<file path="src/rtl/rob_ring.sv">
// -----------------------------------------------------------------------------
// rob_ring
//
// Reorder buffer built as a circular queue. Dispatch allocates entries in
// program order at the tail. Execution units write results back out of order
// on WB_PORTS channels, addressed by entry tag. Completed entries retire
// strictly in order from the head, at most one per cycle, onto a registered
// commit port. The commit port feeds the register file and reservation
// stations. A synchronous flush discards every entry for mispredict recovery.
//
// Parameters
//   DEPTH    number of entries (power of two, >= 2)
//   DATA_W   result data width
//   NAME_W   destination register name width (name 0 = no destination)
//   WB_PORTS number of writeback channels
//   TAG_W    entry index width, derived from DEPTH
//
// Ports
//   clk           clock, all state changes on the rising edge
//   rst           asynchronous active-high reset
//   flush         synchronous discard of all entries
//   alloc_valid   dispatch requests an entry
//   alloc_name    destination register of the allocated instruction
//   alloc_ready   an entry is free (count != DEPTH)
//   alloc_tag     index the next allocation receives (tail pointer)
//   wb_valid      per-channel result valid
//   wb_tag        per-channel target entry, channel k at [k*TAG_W +: TAG_W]
//   wb_data       per-channel result, channel k at [k*DATA_W +: DATA_W]
//   commit_valid  registered: one entry retired this cycle
//   commit_name   registered destination of the retired entry
//   commit_tag    registered index of the retired entry
//   commit_data   registered result of the retired entry
//   count         occupied entries, 0..DEPTH
//   empty         count == 0
// -----------------------------------------------------------------------------
module rob_ring #(
  parameter  int DEPTH    = 16,
  parameter  int DATA_W   = 32,
  parameter  int NAME_W   = 5,
  parameter  int WB_PORTS = 2,
  localparam int TAG_W    = $clog2(DEPTH)
) (
  input  logic                         clk,
  input  logic                         rst,
  input  logic                         flush,
  input  logic                         alloc_valid,
  input  logic [NAME_W-1:0]            alloc_name,
  output logic                         alloc_ready,
  output logic [TAG_W-1:0]             alloc_tag,
  input  logic [WB_PORTS-1:0]          wb_valid,
  input  logic [WB_PORTS*TAG_W-1:0]    wb_tag,
  input  logic [WB_PORTS*DATA_W-1:0]   wb_data,
  output logic                         commit_valid,
  output logic [NAME_W-1:0]            commit_name,
  output logic [TAG_W-1:0]             commit_tag,
  output logic [DATA_W-1:0]            commit_data,
  output logic [TAG_W:0]               count,
  output logic                         empty
);

  localparam logic [TAG_W:0]   FULL_CNT = (TAG_W+1)'(DEPTH);
  localparam logic [TAG_W:0]   CNT_ONE  = (TAG_W+1)'(1);
  localparam logic [TAG_W-1:0] TAG_ONE  = TAG_W'(1);

  // Per-entry state
  logic [DEPTH-1:0]  busy_q, busy_d;
  logic [DEPTH-1:0]  done_q, done_d;
  logic [NAME_W-1:0] name_q [DEPTH];
  logic [NAME_W-1:0] name_d [DEPTH];
  logic [DATA_W-1:0] data_q [DEPTH];
  logic [DATA_W-1:0] data_d [DEPTH];

  // Ring pointers and occupancy
  logic [TAG_W-1:0] head_q, head_d;
  logic [TAG_W-1:0] tail_q, tail_d;
  logic [TAG_W:0]   count_q, count_d;

  // Registered commit port
  logic              commit_valid_q, commit_valid_d;
  logic [NAME_W-1:0] commit_name_q, commit_name_d;
  logic [TAG_W-1:0]  commit_tag_q, commit_tag_d;
  logic [DATA_W-1:0] commit_data_q, commit_data_d;

  // Unpacked writeback channels
  logic [TAG_W-1:0]  wb_tag_s  [WB_PORTS];
  logic [DATA_W-1:0] wb_data_s [WB_PORTS];

  logic alloc_fire_s;
  logic commit_fire_s;

  // Split the packed writeback buses into per-channel fields
  always_comb begin
    for (int k = 0; k < WB_PORTS; k++) begin
      wb_tag_s[k]  = wb_tag[k*TAG_W +: TAG_W];
      wb_data_s[k] = wb_data[k*DATA_W +: DATA_W];
    end
  end

  // Readiness depends only on registered count. A commit in the same cycle
  // does not reopen a full ring until the following cycle.
  assign alloc_ready = (count_q != FULL_CNT);
  assign alloc_tag   = tail_q;
  assign empty       = (count_q == {(TAG_W+1){1'b0}});

  // Flush suppresses every state-changing event in its cycle
  assign alloc_fire_s  = alloc_valid & alloc_ready & ~flush;
  assign commit_fire_s = busy_q[head_q] & done_q[head_q] & ~flush;

  // Entry next-state: writeback, then retire at head, then allocate at tail
  always_comb begin
    busy_d = busy_q;
    done_d = done_q;
    for (int i = 0; i < DEPTH; i++) begin
      name_d[i] = name_q[i];
      data_d[i] = data_q[i];
    end

    if (flush) begin
      busy_d = {DEPTH{1'b0}};
      done_d = {DEPTH{1'b0}};
    end else begin
      // Ascending channel order lets the highest channel win a tag collision.
      // Only busy_q is consulted, so an entry allocated this cycle cannot
      // take a result until the next cycle.
      for (int k = 0; k < WB_PORTS; k++) begin
        if (wb_valid[k] && busy_q[wb_tag_s[k]]) begin
          done_d[wb_tag_s[k]] = 1'b1;
          data_d[wb_tag_s[k]] = wb_data_s[k];
        end else begin
          done_d[wb_tag_s[k]] = done_d[wb_tag_s[k]];
        end
      end

      if (commit_fire_s) begin
        busy_d[head_q] = 1'b0;
        done_d[head_q] = 1'b0;
      end else begin
        busy_d[head_q] = busy_d[head_q];
      end

      // The tail entry is free whenever alloc fires, so the retire above
      // never lands on the same slot.
      if (alloc_fire_s) begin
        busy_d[tail_q] = 1'b1;
        done_d[tail_q] = 1'b0;
        name_d[tail_q] = alloc_name;
      end else begin
        busy_d[tail_q] = busy_d[tail_q];
      end
    end
  end

  // Pointer and occupancy next-state
  always_comb begin
    head_d  = head_q;
    tail_d  = tail_q;
    count_d = count_q;

    if (flush) begin
      head_d  = {TAG_W{1'b0}};
      tail_d  = {TAG_W{1'b0}};
      count_d = {(TAG_W+1){1'b0}};
    end else begin
      if (commit_fire_s) begin
        head_d = head_q + TAG_ONE;
      end else begin
        head_d = head_q;
      end

      if (alloc_fire_s) begin
        tail_d = tail_q + TAG_ONE;
      end else begin
        tail_d = tail_q;
      end

      case ({alloc_fire_s, commit_fire_s})
        2'b10:   count_d = count_q + CNT_ONE;
        2'b01:   count_d = count_q - CNT_ONE;
        default: count_d = count_q;
      endcase
    end
  end

  // Commit port next-state; payload holds its value on idle cycles
  always_comb begin
    commit_valid_d = 1'b0;
    commit_name_d  = commit_name_q;
    commit_tag_d   = commit_tag_q;
    commit_data_d  = commit_data_q;

    if (commit_fire_s) begin
      commit_valid_d = 1'b1;
      commit_name_d  = name_q[head_q];
      commit_tag_d   = head_q;
      commit_data_d  = data_q[head_q];
    end else begin
      commit_valid_d = 1'b0;
    end
  end

  // State registers with asynchronous reset
  always_ff @(posedge clk or posedge rst) begin
    if (rst) begin
      busy_q         <= {DEPTH{1'b0}};
      done_q         <= {DEPTH{1'b0}};
      for (int i = 0; i < DEPTH; i++) begin
        name_q[i] <= {NAME_W{1'b0}};
        data_q[i] <= {DATA_W{1'b0}};
      end
      head_q         <= {TAG_W{1'b0}};
      tail_q         <= {TAG_W{1'b0}};
      count_q        <= {(TAG_W+1){1'b0}};
      commit_valid_q <= 1'b0;
      commit_name_q  <= {NAME_W{1'b0}};
      commit_tag_q   <= {TAG_W{1'b0}};
      commit_data_q  <= {DATA_W{1'b0}};
    end else begin
      busy_q         <= busy_d;
      done_q         <= done_d;
      for (int i = 0; i < DEPTH; i++) begin
        name_q[i] <= name_d[i];
        data_q[i] <= data_d[i];
      end
      head_q         <= head_d;
      tail_q         <= tail_d;
      count_q        <= count_d;
      commit_valid_q <= commit_valid_d;
      commit_name_q  <= commit_name_d;
      commit_tag_q   <= commit_tag_d;
      commit_data_q  <= commit_data_d;
    end
  end

  assign commit_valid = commit_valid_q;
  assign commit_name  = commit_name_q;
  assign commit_tag   = commit_tag_q;
  assign commit_data  = commit_data_q;
  assign count        = count_q;

endmodule

</file>
<file path="config.mk">
export PLATFORM = asap7
export DESIGN_NAME = rob_ring
export DESIGN_NICKNAME = d
export VERILOG_FILES = /design/src/rtl/rob_ring.sv
export SDC_FILE = /design/constraint.sdc
export NUM_CORES = 2
export LEC_CHECK = 0
export BUFFER_PORTS_ARGS = -buffer_cell BUFx4_ASAP7_75t_R
export CORE_MARGIN = 1.5
export CORE_UTILIZATION = 60
export CORNER = TC
export DETAILED_ROUTE_END_ITERATION = 12
export PLACE_DENSITY = 0.77
export REMOVE_ABC_BUFFERS = 1
export SLEW_MARGIN = 40
export SYNTH_ARGS = -nofsm -noshare
export SYNTH_HDL_FRONTEND = slang
export SYNTH_SLANG_ARGS = --single-unit
</file>
<file path="constraint.sdc">
# times in ps, capacitances in fF
create_clock -name clk -period 2840 [get_ports clk]
set_input_delay 426 -clock clk [delete_from_list [all_inputs] [get_ports clk]]
set_output_delay 426 -clock clk [all_outputs]
set_load 1 [all_outputs]
</file>
== After elaboration in Yosys (flattened, before gate mapping) ==
Cells that the tools add are included.
Operators by class
  multiplexer cells: 63
  reduce and logical (&&, ||, !) cells: 14
  eq/ne operators: 3
  add/sub/neg operators: 4
  magnitude comparators: 15
  bitwise operators: 17
Operators by type and width (count)
  2-to-1 mux 512 bit: 3
  bitwise mux 512 bit: 2
  demux 32 bit (select 4 bit): 2
  2-to-1 mux 16 bit: 12
  binary-select mux 32 bit (select 4 bit): 1
  2-to-1 mux 32 bit: 4
  bitwise mux 80 bit: 1
  bitwise mux 16 bit: 4
  bitwise AND 16 bit: 3
  OR 16 bit: 3
  NOT 16 bit: 2
  binary-select mux 1 bit (select 4 bit): 7
  binary-select mux 5 bit (select 4 bit): 1
  demux 5 bit (select 4 bit): 1
  greater-or-equal comparator 5 bit (second input constant): 4
  < comparator 4 x 5 -> 1 bit (second input constant): 4
  2-to-1 mux 5 bit: 4
  NOT 4 -> 5 bit: 4
  demux 1 bit (select 4 bit): 4
  greater-or-equal comparator 4 x 1 -> 1 bit (second input constant): 4
  2-to-1 mux 4 bit: 4
  < comparator 5 x 1 -> 1 bit (second input constant): 3
  2-to-1 mux 1 bit: 12
  one-hot mux 5 bit (2 select lines): 1
  13 further kinds: 26
Word-level totals
  register bits: 679
  bits of input ports: 83

== Logic depth before layout (Yosys ltp) ==
  word-level depth: 18
  gate-level depth with buffers: 17
  gate-level depth less buffers: 13

== Worst setup path before layout ==
Ideal clock, no wire load.
  kind: in2reg
  from: input alloc_valid
  to: register count_q[3] (netlist: count[3])
  slack: 2090.3 ps
  data arrival time: 721.9 ps
  cell stages on the path: 12
  required time: 2812.1 ps
  path buffers: 1
  cell sequence: INVx1 -> AO21x1 -> AND3x1 -> BUFx3 -> NAND2x1 -> INVx1 -> FAx1 -> FAx1 -> NAND2x1 -> AO21x1 -> OA211x2 -> AOI211x1
Between the ends
  longest elaborated chain between the ends: 5
  elaborated cells on any way between the ends: 7
  classes of those cells: eq/ne (2); mux (2); bitwise (2); reduce/logical (1)
Ends and longest elaborated chain
  start, declared: RTL line 46  | input logic alloc_valid,
  bitwise AND 1 bit (*) (2 in series): RTL line 106  | assign alloc_fire_s = alloc_valid & alloc_ready & ~flush;
  equality test 2 x 1 -> 1 bit / equality test 2 bit (equally long branches): RTL line 176  | case ({alloc_fire_s, commit_fire_s})
  one-hot mux 5 bit (2 select lines): RTL line 176
  2-to-1 mux 5 bit: RTL line 159  | if (flush) begin
  end signal, assigned: RTL line 212  | count_q <= {(TAG_W+1){1'b0}};
  end signal, assigned: RTL line 226  | count_q <= count_d;
  end, declared: RTL line 76  | logic [TAG_W:0] count_q, count_d;
Every way passes the cells marked *; elsewhere a longest branch is shown, timed or not.
A chain may end at the register's enable or synchronous reset.

== Worst setup path after layout ==
  from: input flush
  to: register commit_data_q[16] (netlist: commit_data[16])
Between the ends
  longest elaborated chain between the ends: 2
Ends and longest elaborated chain
  start, declared: RTL line 45  | input logic flush,
  NOT 1 bit (no source line)
  bitwise AND 1 bit: RTL line 107  | assign commit_fire_s = busy_q[head_q] & done_q[head_q] & ~flush;
  end signal, assigned: RTL line 216  | commit_data_q <= {DATA_W{1'b0}};
  end signal, assigned: RTL line 230  | commit_data_q <= commit_data_d;
  end, declared: RTL line 82  | logic [DATA_W-1:0] commit_data_q, commit_data_d;
No other way between the ends.

==> results.sh <==
export IMPL_outcome="completed"
export IMPL_syn_area_um2=601
export IMPL_placed_area_um2=632
export IMPL_place_congestion=0.596
export IMPL_seqCellArea_um2=257
export IMPL_grt_max_degree=157
export IMPL_ys_warnings_count=1
export IMPL_tightest_slew_ps=242
export IMPL_cts_resized=0
export IMPL_synth_cell_types=41
export IMPL_whs_ps=55.1
export IMPL_dieArea_mm2=0.00120
export IMPL_max_slew_margin=0.245
export IMPL_slowest_stage="INVx2"
export IMPL_crit_chain="BUFx12 > INVx2 > AND3x2 > NAND2x2 > BUFx12 > INVx2 > BUFx3 > OA21x2"
export IMPL_grt_pass1_vias=38300
export IMPL_syn_to_final_growth_pct=10.7
export IMPL_synth_ff_type="DFFASRHQNx1"
export IMPL_n_antenna_cell=0
export IMPL_drive_above_1_share=0.249
export IMPL_tritoncts="done"
export IMPL_skew_ps=10.5
export IMPL_drt_pass1_iterations=5
export IMPL_die_y_um=34.7
export IMPL_core_um2=991
export IMPL_synth_cells=3997
export IMPL_die_width_um=34.7
export IMPL_slowest_delay_ps=79
export IMPL_synthAdderAreaFrac=0.000679
export IMPL_cp_required_ps=2914
export IMPL_grt_total_usage=0.157
export IMPL_postCtsSetupBuffers=0
export IMPL_ios=136
export IMPL_ys_ff_latch=679
export IMPL_ctsHoldBuffers=0
export IMPL_slew_violations=0
export IMPL_p_leak_nw=623
export IMPL_portBuffers=135
export IMPL_cp_max_fo=35
export IMPL_multi_input_area_um2=287
export IMPL_routed_via_count=45600
export IMPL_clk_latency_ps=100
export IMPL_synth_comb_area_leader="compound AO/OA/AOI/OAI gates"
export IMPL_cts_htree_levels=2
export IMPL_max_freq_ghz=1.23
export IMPL_post_route_min_period_ps=816
export IMPL_postRouteAntennaNets=0
export IMPL_crit_arrival_ps=890
export IMPL_cts_clk_slew_worst_paths_ps=17
export IMPL_vias_per_cell=9.47
export IMPL_nets=4581
export IMPL_hold_class="reg -> reg"
export IMPL_hpwl_um=9660
export IMPL_finalCritPeriodShare=0.287
export IMPL_peakVddDrop_mv=0.661
export IMPL_worstSetupStartpointType="input port"
export IMPL_remaining_drc_errors=0
export IMPL_numCtsBuffers=39
export IMPL_grt_overflow=0
export IMPL_synth_xor_area_share=0.000800
export IMPL_start_util=0.607
export IMPL_drt_total_wl_um=16400
export IMPL_cts_sinks=679
export IMPL_rsz0062_at_grt="false"
export IMPL_cpLargestDelayFamily="buffers and inverters"
export IMPL_synth_compound_area_frac=0.359
export IMPL_async_flop_share=1.00
export IMPL_end_kind="flop"
export IMPL_grt_pass1_wl_um=23700
export IMPL_cts_buffer_depth=3
export IMPL_wl_per_cell_um=3.40
export IMPL_drv_cap=0
export IMPL_fin_area_um2=666
export IMPL_fillCellCount=5023
export IMPL_num_rows=116
export IMPL_final_hold_violation_count=0
export IMPL_root_buffer="BUFx8"
export IMPL_avgSynthCellArea_um2=0.150
export IMPL_setup_viol=0
export IMPL_critPathKind="in -> reg"
export IMPL_drtIter0Drc=1438
export IMPL_yosys_area_share_simple=0.118
export IMPL_crit_buf_inv=5
export IMPL_synth_seq_area_share=0.428
export IMPL_power_per_cell_area_mw_per_mm2=863
-- routing by layer --
| layer | wire length (µm) | GRT usage |
|---|---|---|
| M2 | 5000 | 0.387 |
| M3 | 7930 | 0.316 |
| M4 | 3030 | 0.0478 |
| M5 | 367 | 0.0238 |
| M6 | 22 | 0 |
| M7 | 0 | 0 |
-- registers in the layout, summed over array words and instances, names as in the netlist --
signal,flops
count,5
commit_valid,1
alloc_tag,4
head_q,4
done_q,16
commit_tag,4
data_q,512
commit_data,32
commit_name,5
name_q,80
busy_q,16
-- path summary, 6_finish.rpt --
| path | startpoint | to | cells past startpoint | slack, ps |
|---|---|---|---|---|
| worst max-delay path | flush | commit_data[16] | 8 | 2024 |
| worst min-delay path | data_q[312] | data_q[312] | 1 | 55 |
| worst max register to register | head_q[3] | commit_data[16] | 10 | 2098 |
| worst min register to register | data_q[312] | data_q[312] | 1 | 55 |
| max in group asynchronous | rst | data_q[410] | 7 | 2105 |
| min in group asynchronous | rst | data_q[471] | 2 | 342 |
-- cells in the final DEF (no fill, tap or decap), types with 11 or more instances in the layout --
master and n:
DFFASRHQNx1 679, OAI21x1 43, AND3x1 61, INVx1 361
OA21x2 138, AOI22x1 416, BUFx6f 23, OR2x2 44
BUFx3 60, OA22x2 192, AND2x2 29, NAND2x1 388
BUFx16f 74, BUFx8 11, TIEHIx1 679, OR3x1 178
BUFx10 20, OAI22x1 416, OA211x2 327, OR4x1 28
NOR2x1 36, AND4x1 22, BUFx4 136, BUFx12f 14
AO21x1 54, AOI21x1 22, BUFx24 13, BUFx12 14
-- power breakdown --
part | total (W) | internal, W | switching, W | leakage, nW
Combinational | 0.0000880 | 0.0000387 | 0.0000489 | 469
Sequential | 0.000266 | 0.000252 | 0.0000136 | 128
Clock | 0.000221 | 0.000118 | 0.000104 | 25.2
Total | 0.000575 | 0.000408 | 0.000166 | 623
-- cells in the mapped netlist, types with 4 or more instances --
cell         instances  area, µm²
AND2x2              29       2.54
AND3x1              61       5.34
AND4x1              22       2.25
AO21x1              54       4.72
AO221x1              4      0.583
AOI21x1             22       2.57
AOI22x1            416       60.7
BUFx2              474       34.6
BUFx3               45       3.94
BUFx6f               6      0.875
DFFASRHQNx1        679        257
INVx1              366       16.0
NAND2x1            388       33.9
NOR2x1              36       3.15
OA211x2            327       38.1
OA21x2             138       14.1
OA22x2             192       28.0
OAI21x1             43       5.02
OAI22x1            416       60.7
OR2x2               44       3.85
OR3x1              178       15.6
OR4x1               28       2.86
-- cell families (layout without fill, tap and decap cells) --
group,count (synthesis),count (layout)
xor gates and xnor gates,3,3
AOI/OAI and AO/OA,1620,1620
buffers and inverters,898,746
other,1,679
and+or+nand+nor,794,794
DFF,679,679
adders and majority gates,2,2
-- final cells by class --
type	count	area share
Sequential cell	679	0.387
Inverter	368	0.0245
Tie cell	679	0.0446
Clock inverter	6	0.00120
Clock buffer	62	0.0239
Tap cell	291	0.0128
Multi-Input combinational cell	2419	0.432
Timing Repair Buffer	310	0.0745
-- stage by stage --
stage	total power, W	cells	util	setup TNS [ps]	worst slack, ps
final	0.000575	4814	0.672	0	2024
after detailed placement	0.000356	4692	0.637	0	1895
after global routing	0.000586	4814	0.672	0	2026
after global placement	0.000353	4647	0.626	0	1858
after floorplan	0.000336	4145	-	-41533	-632
after CTS	0.000571	4760	0.654	0	1997
Power figures use the tool's default switching activity.
